File: config.mk
export PLATFORM = asap7
export DESIGN_NAME = multicycle_controller
export DESIGN_NICKNAME = d
export VERILOG_FILES = /design/src/rtl/ctrl_pkg.sv /design/src/rtl/cond_unit.sv /design/src/rtl/multicycle_controller.sv
export SDC_FILE = /design/constraint.sdc
export NUM_CORES = 1
export LEC_CHECK = 0
export BUFFER_PORTS_ARGS = -buffer_cell BUFx4_ASAP7_75t_R
export CORE_MARGIN = 1.5
export CORE_UTILIZATION = 44
export CORNER = BC
export DETAILED_ROUTE_END_ITERATION = 10
export GPL_TIMING_DRIVEN = 0
export PLACE_DENSITY_LB_ADDON = 0.25
export SYNTH_ARGS = -nofsm -noshare
export SYNTH_HDL_FRONTEND = slang
export SYNTH_HIERARCHICAL = 1
export SYNTH_MINIMUM_KEEP_SIZE = 0
export SYNTH_SLANG_ARGS = --single-unit
File: constraint.sdc
# times in ps, capacitances in fF
create_clock -name clk -period 190 [get_ports clk]
set_input_delay 38 -clock clk [delete_from_list [all_inputs] [get_ports clk]]
set_output_delay 38 -clock clk [all_outputs]
set_load 2 [all_outputs]
File: src/rtl/ctrl_pkg.sv
// Shared encodings for the multicycle controller: FSM states, ALU operations,
// instruction fields and datapath mux selects.
package ctrl_pkg;

  typedef enum logic [3:0] {
    S_FETCH,
    S_DECODE,
    S_MEMADR,
    S_MEMRD,
    S_MEMWB,
    S_MEMWR,
    S_EXECR,
    S_EXECI,
    S_ALUWB,
    S_BRANCH,
    S_UNKNOWN
  } state_t;

  localparam logic [3:0] ALU_ADD = 4'b0000;
  localparam logic [3:0] ALU_SUB = 4'b0001;
  localparam logic [3:0] ALU_AND = 4'b0010;
  localparam logic [3:0] ALU_ORR = 4'b0011;
  localparam logic [3:0] ALU_EOR = 4'b0100;
  localparam logic [3:0] ALU_MOV = 4'b0101;

  localparam logic [3:0] CMD_AND = 4'b0000;
  localparam logic [3:0] CMD_EOR = 4'b0001;
  localparam logic [3:0] CMD_SUB = 4'b0010;
  localparam logic [3:0] CMD_ADD = 4'b0100;
  localparam logic [3:0] CMD_CMP = 4'b1010;
  localparam logic [3:0] CMD_ORR = 4'b1100;
  localparam logic [3:0] CMD_MOV = 4'b1101;

  localparam logic [1:0] OP_DP  = 2'b00;
  localparam logic [1:0] OP_MEM = 2'b01;
  localparam logic [1:0] OP_BR  = 2'b10;
  localparam logic [1:0] OP_UNK = 2'b11;

  localparam logic [3:0] COND_EQ = 4'b0000;
  localparam logic [3:0] COND_NE = 4'b0001;
  localparam logic [3:0] COND_CS = 4'b0010;
  localparam logic [3:0] COND_CC = 4'b0011;
  localparam logic [3:0] COND_MI = 4'b0100;
  localparam logic [3:0] COND_PL = 4'b0101;
  localparam logic [3:0] COND_VS = 4'b0110;
  localparam logic [3:0] COND_VC = 4'b0111;
  localparam logic [3:0] COND_HI = 4'b1000;
  localparam logic [3:0] COND_LS = 4'b1001;
  localparam logic [3:0] COND_GE = 4'b1010;
  localparam logic [3:0] COND_LT = 4'b1011;
  localparam logic [3:0] COND_GT = 4'b1100;
  localparam logic [3:0] COND_LE = 4'b1101;
  localparam logic [3:0] COND_AL = 4'b1110;

  localparam logic [1:0] RES_ALUOUT = 2'b00;
  localparam logic [1:0] RES_RDATA  = 2'b01;
  localparam logic [1:0] RES_ALURES = 2'b10;

  localparam logic [1:0] SRCB_RF   = 2'b00;
  localparam logic [1:0] SRCB_IMM  = 2'b01;
  localparam logic [1:0] SRCB_FOUR = 2'b10;

  localparam logic [1:0] IMM_8  = 2'b00;
  localparam logic [1:0] IMM_12 = 2'b01;
  localparam logic [1:0] IMM_24 = 2'b10;

  typedef struct packed {
    logic [3:0] alu_ctl;
    logic       no_write;
    logic       valid;
    logic       is_cmp;
    logic       arith;
  } dp_dec_t;

  // Unsupported cmd values fall back to a harmless ADD with no register or flag update.
  function automatic dp_dec_t decode_cmd(input logic [3:0] cmd);
    dp_dec_t d;
    d = '{alu_ctl: ALU_ADD, no_write: 1'b1, valid: 1'b0, is_cmp: 1'b0, arith: 1'b0};
    case (cmd)
      CMD_ADD: d = '{alu_ctl: ALU_ADD, no_write: 1'b0, valid: 1'b1, is_cmp: 1'b0, arith: 1'b1};
      CMD_SUB: d = '{alu_ctl: ALU_SUB, no_write: 1'b0, valid: 1'b1, is_cmp: 1'b0, arith: 1'b1};
      CMD_AND: d = '{alu_ctl: ALU_AND, no_write: 1'b0, valid: 1'b1, is_cmp: 1'b0, arith: 1'b0};
      CMD_ORR: d = '{alu_ctl: ALU_ORR, no_write: 1'b0, valid: 1'b1, is_cmp: 1'b0, arith: 1'b0};
      CMD_EOR: d = '{alu_ctl: ALU_EOR, no_write: 1'b0, valid: 1'b1, is_cmp: 1'b0, arith: 1'b0};
      CMD_MOV: d = '{alu_ctl: ALU_MOV, no_write: 1'b0, valid: 1'b1, is_cmp: 1'b0, arith: 1'b0};
      CMD_CMP: d = '{alu_ctl: ALU_SUB, no_write: 1'b1, valid: 1'b1, is_cmp: 1'b1, arith: 1'b1};
      default: ;
    endcase
    return d;
  endfunction

endpackage

File: src/rtl/cond_unit.sv
// ARM condition-code evaluation against an NZCV flag vector.
module cond_unit
  import ctrl_pkg::*;
(
  input  logic [3:0] cond,
  input  logic [3:0] flags,
  output logic       cond_ex
);

  logic n, z, c, v;
  assign {n, z, c, v} = flags;

  always_comb begin
    cond_ex = 1'b0;
    case (cond)
      COND_EQ: cond_ex = z;
      COND_NE: cond_ex = ~z;
      COND_CS: cond_ex = c;
      COND_CC: cond_ex = ~c;
      COND_MI: cond_ex = n;
      COND_PL: cond_ex = ~n;
      COND_VS: cond_ex = v;
      COND_VC: cond_ex = ~v;
      COND_HI: cond_ex = c & ~z;
      COND_LS: cond_ex = ~c | z;
      COND_GE: cond_ex = (n == v);
      COND_LT: cond_ex = (n != v);
      COND_GT: cond_ex = ~z & (n == v);
      COND_LE: cond_ex = z | (n != v);
      COND_AL: cond_ex = 1'b1;
      default: cond_ex = 1'b0;
    endcase
  end

endmodule

File: src/rtl/multicycle_controller.sv
// Multicycle sequencer: per-instruction FSM, NZCV register and datapath control.
// States: FETCH/DECODE common, MEMADR->MEMRD->MEMWB or MEMWR, EXECR|EXECI->ALUWB, BRANCH, UNKNOWN.
module multicycle_controller
  import ctrl_pkg::*;
#(
  parameter bit PC_WRITE_ON_RD15 = 1'b1
) (
  input  logic        clk,
  input  logic        reset,
  input  logic [11:0] ToControler,
  input  logic [3:0]  Rd,
  input  logic [3:0]  ALUFlags,
  input  logic        mem_ready,
  output logic        PCWrite,
  output logic        IRWrite,
  output logic        AdrSrc,
  output logic        MemWrite,
  output logic        RegWrite,
  output logic [1:0]  ResultSrc,
  output logic        ALUSrcA,
  output logic [1:0]  ALUSrcB,
  output logic [3:0]  ALUControl,
  output logic [1:0]  ImmSrc,
  output logic [1:0]  RegSrc,
  output logic [3:0]  Flags
);

  logic [3:0] cond;
  logic [1:0] op;
  logic [5:0] funct;
  logic       s_bit;
  dp_dec_t    dp_dec;

  state_t     state, state_next;
  logic       cond_q;
  logic       cond_ex;
  logic [3:0] flags_q;
  logic       in_exec;
  logic       flag_upd;
  logic       nz_en, cv_en;
  logic       reg_wr;

  assign cond   = ToControler[11:8];
  assign op     = ToControler[7:6];
  assign funct  = ToControler[5:0];
  assign s_bit  = funct[0];
  assign dp_dec = decode_cmd(funct[4:1]);
  assign Flags  = flags_q;

  cond_unit u_cond (
    .cond    (cond),
    .flags   (flags_q),
    .cond_ex (cond_ex)
  );

  // CMP always updates flags; unsupported commands never do.
  assign in_exec  = (state == S_EXECR) || (state == S_EXECI);
  assign flag_upd = in_exec & cond_q & dp_dec.valid & (s_bit | dp_dec.is_cmp);
  assign nz_en    = flag_upd;
  assign cv_en    = flag_upd & dp_dec.arith;

  always_ff @(posedge clk) begin
    if (reset) begin
      state   <= S_FETCH;
      cond_q  <= 1'b0;
      flags_q <= 4'b0000;
    end else begin
      state <= state_next;
      if (state == S_DECODE) cond_q <= cond_ex;
      if (nz_en) flags_q[3:2] <= ALUFlags[3:2];
      if (cv_en) flags_q[1:0] <= ALUFlags[1:0];
    end
  end

  always_comb begin
    state_next = state;
    PCWrite    = 1'b0;
    IRWrite    = 1'b0;
    AdrSrc     = 1'b0;
    MemWrite   = 1'b0;
    RegWrite   = 1'b0;
    ResultSrc  = RES_ALUOUT;
    ALUSrcA    = 1'b0;
    ALUSrcB    = SRCB_RF;
    ALUControl = ALU_ADD;
    ImmSrc     = IMM_8;
    reg_wr     = 1'b0;

    case (state)
      S_FETCH: begin
        ALUSrcA   = 1'b1;
        ALUSrcB   = SRCB_FOUR;
        ResultSrc = RES_ALURES;
        IRWrite   = mem_ready;
        PCWrite   = mem_ready;
        if (mem_ready) state_next = S_DECODE;
      end
      S_DECODE: begin
        ALUSrcA   = 1'b1;
        ALUSrcB   = SRCB_FOUR;
        ResultSrc = RES_ALURES;
        case (op)
          OP_DP:   state_next = funct[5] ? S_EXECI : S_EXECR;
          OP_MEM:  state_next = S_MEMADR;
          OP_BR:   state_next = S_BRANCH;
          default: state_next = S_UNKNOWN;
        endcase
      end
      S_MEMADR: begin
        ALUSrcB    = SRCB_IMM;
        ImmSrc     = IMM_12;
        state_next = funct[0] ? S_MEMRD : S_MEMWR;
      end
      S_MEMRD: begin
        AdrSrc = 1'b1;
        if (mem_ready) state_next = S_MEMWB;
      end
      S_MEMWB: begin
        ResultSrc  = RES_RDATA;
        RegWrite   = cond_q;
        state_next = S_FETCH;
      end
      S_MEMWR: begin
        AdrSrc   = 1'b1;
        MemWrite = cond_q;
        if (mem_ready) state_next = S_FETCH;
      end
      S_EXECR: begin
        ALUControl = dp_dec.alu_ctl;
        state_next = S_ALUWB;
      end
      S_EXECI: begin
        ALUSrcB    = SRCB_IMM;
        ALUControl = dp_dec.alu_ctl;
        state_next = S_ALUWB;
      end
      S_ALUWB: begin
        reg_wr     = cond_q & ~dp_dec.no_write;
        RegWrite   = reg_wr;
        PCWrite    = reg_wr & (Rd == 4'd15) & PC_WRITE_ON_RD15;
        state_next = S_FETCH;
      end
      S_BRANCH: begin
        ALUSrcB    = SRCB_IMM;
        ImmSrc     = IMM_24;
        ResultSrc  = RES_ALURES;
        PCWrite    = cond_q;
        state_next = S_FETCH;
      end
      default: state_next = S_FETCH;
    endcase

    // Suppress every write enable while reset is held so an aborted access leaves no trace.
    if (reset) begin
      PCWrite  = 1'b0;
      IRWrite  = 1'b0;
      MemWrite = 1'b0;
      RegWrite = 1'b0;
    end
  end

  assign RegSrc = {(op == OP_MEM) & ~funct[0], (op == OP_BR)};

endmodule

==> flow_summary_export.csv, run 1 <==
group,metric,value,unit
pwr,ir_worst_vdd,0.01165,V
clock_network,cts_buffers,3,
layout,final_cells,236,
clock_network,htree_levels,1,
timing,holdWs,42.73,ps
placement,placed_cells,222,
floorplanning,placementRows,20,
floorplanning,die_x,8.742,µm
synthesis,yosysWarnings,33,
timing,skew,1.653,ps
synthesis,yosys.area.top_type,"DFFHQNx1",
pwr,power.density,24070,nW/µm²
pwr,finalPower,535.4,µW
layout,diodes,0,
synthesis,synth_flop_cell,"DFFHQNx1",
floorplanning,die_area,76.42,µm²
timing,fmax,4.843,GHz
layout,drive_gt1_frac,0.5357,
floorplanning,die_h,8.742,µm
placement,detailed_place_hpwl,309.1,µm
timing,fin_ws,-16.48,ps
clock_network,clk_pin_slew,13,ps
setup_path,critPathKind,"register to output pin",
pwr,leakage,16.49,nW
timing,period_share,1.087,
synthesis,syn_area,14.51,µm²
worst_hold_path,hp-class,"input pin to register",
layout,syn2layout_area_growth,53.37,%
synthesis,synth_cell_types,31,
timing,setup_viol,8,
global_routing,track_usage,0.06191,
synthesis,synthArstFlopShare,0,
clock_network,numClockSinks,9,
layout,final_nets,220,
layout,nFillCells,168,
floorplanning,start_util,0.4693,
worst_hold_path,hp-start,"ToControler[7]",
floorplanning,ios,45,
routing,wl_per_cell,1.636,µm
synthesis,avgSynthCellArea,0.1044,µm²
setup_path,start_kind,"register",
setup_path,regToRegEndpoint,"cond_q",
timing,timing.slew.headroom,0.8508,
routing,ant_nets,0,
clock_network,cts_max_path_buffers,2,
setup_path,worstPathArrival,168,ps
setup_path,cp-end-kind,"output pin",
synthesis,synth_nets,162,
placement,port_buffers,43,
global_routing,grt_pass1_vias,1434,
routing,drt_iter0_markers,42,
clock_network,cts-root-buf,"BUFx2",
setup_path,worst_ep_required_time,152,ps
routing,viasPerCell,6.284,
placement,gp_congestion,0.5201,
clock_network,hold_buffers,0,
synthesis,ys_ff_latch,9,
synthesis,synth_area_leaders,"DFFHQNx1 (18%), OA211x2 (8.8%), AND3x1 (8.4%)",
synthesis,ys_seq_area_frac,0.1809,
global_routing,grt_start_max_net_pins,11,
global_routing,grt-ovfl-total,0,
routing,drc_errors,0,
worst_hold_path,whs_path_depth,3,
flow_run,drv_cap,0,
status,status,"finished with violations",
setup_path,crit_fanout,6,
synthesis,syn_inst,139,
timing,rsz0062_at_grt,"yes",
routing,via_count,1483,
synthesis,yosys.area.top_type_share,0.1809,
layout,post-route-util,0.7198,
timing,tightest_slew,47.73,ps
timing,maxSlewViolCount,0,
status,violations,"setup timing",
synthesis,synth_commonest_cells,"INVx1 (22), AND3x1 (14), OA211x2 (11), AND2x2 (10), DFFHQNx1 (9)",
setup_path,rr_worst_depth,7,
clock_network,clock_latency,28,ps
setup_path,r2r_slack,8,ps
routing,wirelength,386,µm
global_routing,grt_pass1_wl,632,µm
routing,drt_pass1_iterations,2,
timing,hold_viol_final,0,
floorplanning,core,30.91,µm²
setup_path,r2r_start,"Flags[0]",
timing,fin_crit,206.5,ps
synthesis,yosysMostFrequentCell,"INVx1",
clock_network,cts_tree,"done",
worst_hold_path,hold_path_end,"state[3]",
==> timing repair <==
action | CTS | global route
setup buffers | 10 | 0
pin swaps | 9 | 2
setup endpoints to repair | 15 | 13
gates resized for setup | 26 | 4
==> metal layers <==
metal	GRT usage	up-vias	part of all wire	wire length, µm
M1	-	603	-	-
M2	0.1268	755	0.38	148
M3	0.1196	104	0.45	174
M4	0.02819	21	0.11	42
M5	0.02952	0	0.054	21
M6	0	0	0	0
M7	0	-	0	0
==> how the worst max path moves through the flow <==
stage,end,start,slack [ps]
finish,ALUControl[1],state[1],-16
global route,ALUControl[1],state[1],-22
CTS,ALUControl[1],state[1],-16
detailed placement,PCWrite,ToControler[3],-14
global placement,PCWrite,ToControler[3],-12
floorplan,cond_q,Flags[0],5
==> sequential cells by signal, indices dropped and copies added (netlist names) <==
name / flops
state: 4
Flags: 4
cond_q: 1
==> layout by cell type, fill, tap and decap left out, drive strengths merged <==
cell type	instances
AND2	10
AO32	2
AND5	3
NOR3	1
XOR2	2
OR3	8
OA31	1
OR2	2
OAI21	2
AO221	3
NAND2	7
OA211	11
NOR2	7
AO21	9
INV	25
OR4	3
DFFHQN	9
XNOR2	2
AND4	5
NAND3	1
AND3	14
OA21	3
AOI211	2
BUF	63
TIELO	1
==> power breakdown <==
| group | total (mW) | leakage [nW] | internal, mW | switching (mW) |
|---|---|---|---|---|
| sequential | 0.104 | 1.51 | 0.0938 | 0.0104 |
| combinational | 0.379 | 14.8 | 0.216 | 0.163 |
| clock | 0.0523 | 0.174 | 0.0278 | 0.0245 |
| total | 0.535 | 16.5 | 0.337 | 0.198 |
==> layout make-up <==
class / count / area [µm²] / share of cell area
multi-input cells: 98 / 10.70 / 0.4810
repair buffers: 53 / 5.497 / 0.2471
flip-flops and latches: 9 / 2.639 / 0.1186
inverters: 25 / 1.239 / 0.05570
well taps: 40 / 1.166 / 0.05242
plain buffers: 6 / 0.6707 / 0.03014
clock buffers: 4 / 0.2916 / 0.01311
tie cells: 1 / 0.04374 / 0.001966
==> worst max-delay path, cell delays in order, from the launching register on <==
cell,delay [ps]
DFFHQNx1,42
BUFx6f,19
INVx5,7
AND3x4,22
NAND2x1,7
OR3x1,19
INVx1,8
BUFx4f,13
==> cells by family after synthesis <==
logic type	after synthesis	share of synthesized area
XOR/XNOR	4	0.04422
other	1	0.003015
buffers and inverters	31	0.1106
flip-flops	9	0.1809
AO/OA/AOI/OAI	33	0.2673
AND/OR/NAND/NOR	61	0.3940
==> per-stage QoR <==
step                      cell area [µm²]  setup WS, ps  setup TNS [ps]
after floorplan                     14.51         4.653               0
after global placement              20.06        -12.21          -21.39
after detailed placement            20.06        -13.97          -25.91
after CTS                           22.15        -16.30          -90.25
after global routing                22.25        -21.83          -134.3
final                               22.25        -16.48          -91.38
No activity file was read; power rests on OpenSTA's default activity.
==> run 2, diff against run 1 <==
- ABC_AREA: not set -> 1
==> run 2 against run 1 <==
Compared with the run above: the flow still finishes with violations (setup timing); synthesized area up 28%; global-route usage down 0.17 points; via count up 6.4%; largest cell class unchanged.
==> flow_summary_export.csv, run 2 <==
group,metric,value,unit
status,status,"finished with violations",
status,violations,"setup timing",
synthesis,synth_flop_cell,"DFFHQNx1",
routing,ant_nets,0,
synthesis,syn_inst,167,
global_routing,grt_pass1_wl,697,µm
routing,drt_pass1_iterations,2,
timing,maxSlewViolCount,0,
global_routing,track_usage,0.06026,
setup_path,crit_path_start,"state[2]",
timing,rsz0062_at_grt,"yes",
floorplanning,core,39.91,µm²
routing,wl_m3,229,µm
clock_network,cts_max_path_buffers,2,
global_routing,grt_pass1_vias,1555,
layout,diodes,0,
routing,drc_errors,0,
placement,port_buffers,40,
synthesis,syn_area,18.50,µm²
synthesis,synth_cell_types,35,
setup_path,critPathKind,"register to output pin",
routing,via_count,1578,
layout,final_nets,259,
setup_path,worstPathArrival,174,ps
clock_network,cts-root-buf,"BUFx2",
timing,setup_viol,12,
global_routing,grt_start_max_net_pins,9,
setup_path,start_kind,"register",
synthesis,synth_nets,190,
layout,drive_gt1_frac,0.5234,
layout,nFillCells,212,
pwr,leakage,20.95,nW
worst_hold_path,hp-start,"reset",
routing,drt-m2-wl,154,µm
placement,detailed_place_hpwl,356,µm
floorplanning,start_util,0.4637,
synthesis,yosys.area.top_type_share,0.1418,
clock_network,htree_levels,1,
routing,dr.max_layer_used,"M5",
synthesis,avgSynthCellArea,0.1108,µm²
synthesis,yosys.area.top_type,"DFFHQNx1",
timing,timing.slew.headroom,0.8423,
floorplanning,die_x,9.484,µm
timing,fmax,4.728,GHz
timing,period_share,1.113,
synthesis,synth_area_leaders,"DFFHQNx1 (14%), AOI21x1 (11%), NOR2x1 (9.0%)",
timing,skew,1.556,ps
setup_path,cp-end-kind,"output pin",
timing,fin_crit,211.5,ps
synthesis,ys_seq_area_frac,0.1418,
floorplanning,ios,45,
layout,final_cell_mix,"BUFx4 (27), INVx1 (24), AOI21x1 (18), BUFx3 (18)",
setup_path,r2r_start,"state[2]",
placement,gp_congestion,0.4750,
clock_network,cts_tree,"done",
routing,wl_per_cell,1.591,µm
worst_hold_path,hp-class,"input pin to register",
routing,viasPerCell,5.616,
clock_network,clock_latency,30,ps
synthesis,synthArstFlopShare,0,
layout,final_common_cell,"BUFx4",
clock_network,hold_buffers,0,
floorplanning,die_area,89.95,µm²
floorplanning,placementRows,23,
setup_path,worst_ep_required_time,152,ps
timing,tightest_slew,50.45,ps
setup_path,crit_fanout,3,
clock_network,numClockSinks,9,
synthesis,synth_commonest_cells,"INVx1 (25), NOR2x1 (19), AOI21x1 (18), NAND2x1 (15), OAI21x1 (13)",
routing,routed-wl-m4,36,µm
layout,final_cells,281,
synthesis,yosysWarnings,33,
layout,post-route-util,0.7000,
timing,holdWs,23.90,ps
placement,placed_cells,253,
floorplanning,die_h,9.484,µm
routing,drt_iter0_markers,19,
pwr,ir_worst_vdd,0.006147,V
layout,syn2layout_area_growth,50.99,%
routing,wirelength,447,µm
flow_run,drv_cap,0,
timing,fin_ws,-21.53,ps
global_routing,grt-ovfl-total,0,
pwr,power.density,15520,nW/µm²
clock_network,cts_buffers,3,
synthesis,yosysMostFrequentCell,"INVx1",
timing,hold_viol_final,0,
clock_network,clk_pin_slew,16,ps
synthesis,ys_ff_latch,9,
-- run 2: critical path, cell delays in order (launching register included) --
cell	delay [ps]
DFFHQNx2	53
BUFx6f	19
NAND2x2	11
NOR2x1	8
AND3x1	16
AO22x1	21
BUFx4f	14
-- run 2: metal layers --
layer	global-route usage	vias to the layer above
M7	0	-
M6	0	0
M5	0.02695	0
M4	0.02053	27
M3	0.1277	78
M2	0.1167	810
M1	-	663
-- run 2: worst paths after layout --
path / slack (ps) / to / depth (start not counted)
max: -22 / RegWrite / 6
min: 24 / Flags[1] / 2
max reg2reg: 2 / Flags[3] / 10
min reg2reg: 51 / Flags[1] / 3
-- run 2: power breakdown --
group	total [mW]	internal [mW]	switching (mW)
clock	0.0862	0.0564	0.0297
sequential	0.0863	0.0808	0.00554
combinational	0.261	0.130	0.131
-- run 2: cell families after synthesis --
family,count (synthesis),share of synthesized area
other,1,0.002364
buffers and inverters,42,0.1411
AOI/OAI and AO/OA,42,0.2640
DFF,9,0.1418
xor gates and xnor gates,2,0.01734
and+or+nand+nor,71,0.4334
-- run 2: through the flow --
step / setup WS [ps] / power [mW] / setup TNS, ps / instance area [µm²]
5_1_grt: -25.25 / 0.4460 / -242.9 / 27.94
2_1_floorplan: 13.72 / 0.2302 / 0 / 18.50
3_5_place_dp: -7.643 / 0.2816 / -17.66 / 23.93
4_1_cts: -15.93 / 0.4019 / -118.2 / 26.55
3_3_place_gp: -5.461 / 0.2790 / -12.30 / 23.93
6_report: -21.53 / 0.4335 / -176.6 / 27.94
-- run 2: repair_timing --
item | CTS | global route
resized for setup | 27 | 11
setup buffers | 15 | 10
endpoints found under the setup margin | 15 | 14
pin swaps | 11 | 6
-- run 2: area by class of cell --
cell class | instances | area [µm²] | area share
plain buffers | 6 | 0.7290 | 0.02610
tie cells | 1 | 0.04374 | 0.001566
inverters | 35 | 1.866 | 0.06681
repair buffers | 65 | 6.984 | 0.2500
well taps | 46 | 1.341 | 0.04802
flip-flops and latches | 9 | 2.654 | 0.09499
multi-input cells | 115 | 13.87 | 0.4963
clock buffers | 4 | 0.4520 | 0.01618
==> run 3, diff against run 2 <==
- clock period: 190 -> 250 ps (I/O delays scaled with it)
==> run 3 against run 2 <==
Compared with the run above: the run now ends clean; count of clock-buffer cells in the layout did not move; routed wire length fell by 14%; power fell by 36%; core utilization fell by 8.9 points; combinational power fell by 44%; critical path type unchanged; worst hold slack improved by 12 ps.
==> flow_summary_export.csv, run 3 (synthesis results as in run 2) <==
group,metric,value,unit
layout,final_nets,235,
pwr,power.share.clock,0.235,
setup_path,crit_end,"ALUControl[0]",
layout,post-route-util,0.6113,
layout,nFillCells,234,
routing,ant_nets,0,
setup_path,crit_fanout,5,
pwr,power_frac_seq,0.238,
layout,final_common_cell,"BUFx4",
setup_path,regToRegEndpoint,"cond_q",
setup_path,r2r_slack,77,ps
routing,viasPerCell,5.650,
global_routing,grt.busiest_layer,"M3",
timing,tightest_slew,50.43,ps
floorplanning,core,39.91,µm²
setup_path,r2r_start,"Flags[0]",
routing,drt_pass1_iterations,2,
pwr,finalPower,275.7,µW
pwr,ir_worst_vdd,0.003982,V
placement,gp_congestion,0.4750,
routing,via_count,1452,
routing,wirelength,384,µm
floorplanning,start_util,0.4637,
pwr,leakage,16.18,nW
clock_network,cts_max_path_buffers,2,
timing,holdWs,36.05,ps
setup_path,start_kind,"register",
timing,setup_tns,0,ps
setup_path,rr_worst_depth,8,
pwr,switching_power,107.5,µW
floorplanning,placementRows,23,
clock_network,hold_buffers,0,
clock_network,cts-root-buf,"BUFx2",
layout,drive_gt1_frac,0.4218,
timing,hold_viol_final,0,
global_routing,grt-ovfl-total,0,
clock_network,cts_buffers,3,
placement,port_buffers,40,
clock_network,clock_latency,29,ps
pwr,power.density,11300,nW/µm²
clock_network,postCtsSetupRepairBufs,0,
clock_network,htree_levels,1,
routing,wl_per_cell,1.494,µm
global_routing,grt_pass1_vias,1478,
placement,detailed_place_hpwl,356,µm
global_routing,m4_usage,0.01916,
timing,setup_viol,0,
setup_path,crit_path_start,"state[2]",
clock_network,numClockSinks,9,
clock_network,clk_pin_slew,15,ps
floorplanning,ios,45,
worst_hold_path,hp-class,"input pin to register",
global_routing,use_m2,0.1099,
global_routing,use_m3,0.1146,
floorplanning,die_h,9.484,µm
global_routing,grt_pass1_wl,645,µm
global_routing,track_usage,0.05564,
setup_path,worst_ep_required_time,200,ps
timing,timing.slew.headroom,0.8424,
pwr,p_comb_frac,0.527,
setup_path,critPathKind,"register to output pin",
routing,drt_iter0_markers,15,
pwr,netSwitchingFraction,0.3900,
timing,skew,1.390,ps
layout,final_cell_mix,"BUFx4 (40), INVx1 (25), NOR2x1 (19), AOI21x1 (18), NAND2x1 (15)",
global_routing,grt_start_max_net_pins,9,
status,status,"finished, final reports clean",
routing,drc_errors,0,
floorplanning,die_area,89.95,µm²
layout,diodes,0,
layout,syn2layout_area_growth,31.84,%
pwr,internal_power,168.2,µW
setup_path,worstPathArrival,188,ps
setup_path,cp-end-kind,"output pin",
clock_network,cts_tree,"done",
floorplanning,die_x,9.484,µm
timing,rsz0062_at_grt,"no",
timing,fin_crit,238.4,ps
timing,period_share,0.9538,
flow_run,drv_cap,0,
timing,maxSlewViolCount,0,
timing,fmax,4.194,GHz
run 3: cell types whose count changed in the layout (fill, tap and decap cells not counted), sizes merged:
cell	previous run	this run
BUF	75	51
run 3: how the worst min path moves through the flow:
stage,from,slack [ps],to,depth (start not counted)
3_5_place_dp,Flags[1],51,Flags[1],3
4_1_cts,reset,36,state[1],2
5_1_grt,reset,36,Flags[0],2
3_3_place_gp,Flags[1],50,Flags[1],3
6_report,reset,36,Flags[1],2
2_1_floorplan,Flags[1],52,Flags[1],3
run 3: area by class of cell:
type	count	area, µm²	area share
Sequential cell	9	2.639	0.1082
Tap cell	46	1.341	0.05499
Tie cell	1	0.04374	0.001793
Timing Repair Buffer	40	4.082	0.1674
Multi-Input combinational cell	115	13.22	0.5421
Buffer	7	0.8019	0.03288
Clock buffer	4	0.4520	0.01853
Inverter	35	1.808	0.07412
run 3: stage by stage:
stage,cell area (µm²),instances,setup WS [ps]
3_5_place_dp,23.93,253,31.93
4_1_cts,24.38,257,6.559
6_report,24.39,257,11.55
5_1_grt,24.39,257,5.452
2_1_floorplan,18.50,167,61.72
3_3_place_gp,23.93,253,33.32
run 3: power groups by stage:
stage | sequential (mW) | clock [mW] | combinational (mW)
6_report | 0.0656 | 0.0647 | 0.145
5_1_grt | 0.0659 | 0.0668 | 0.152
4_1_cts | 0.0655 | 0.0649 | 0.147
3_5_place_dp | 0.0673 | 0 | 0.147
3_3_place_gp | 0.0672 | 0 | 0.145
2_1_floorplan | 0.0671 | 0 | 0.108
run 3: critical path, cell delays in order (launching register included):
cell and delay (ps):
DFFHQNx2 54, INVx1 11, NAND2x1 18, NOR2x1 21, OA211x2 33, BUFx4 20
run 3: per-layer routing:
layer	vias to the layer above	routed length [µm]
M1	616	-
M2	739	139
M3	72	187
M4	25	30
M5	0	27
M6	0	0
M7	-	0
run 3: what timing repair did:
action                                 CTS  global route
setup endpoints to repair                0             1
endpoints found under the hold margin    0             0
resized for setup                        0             1
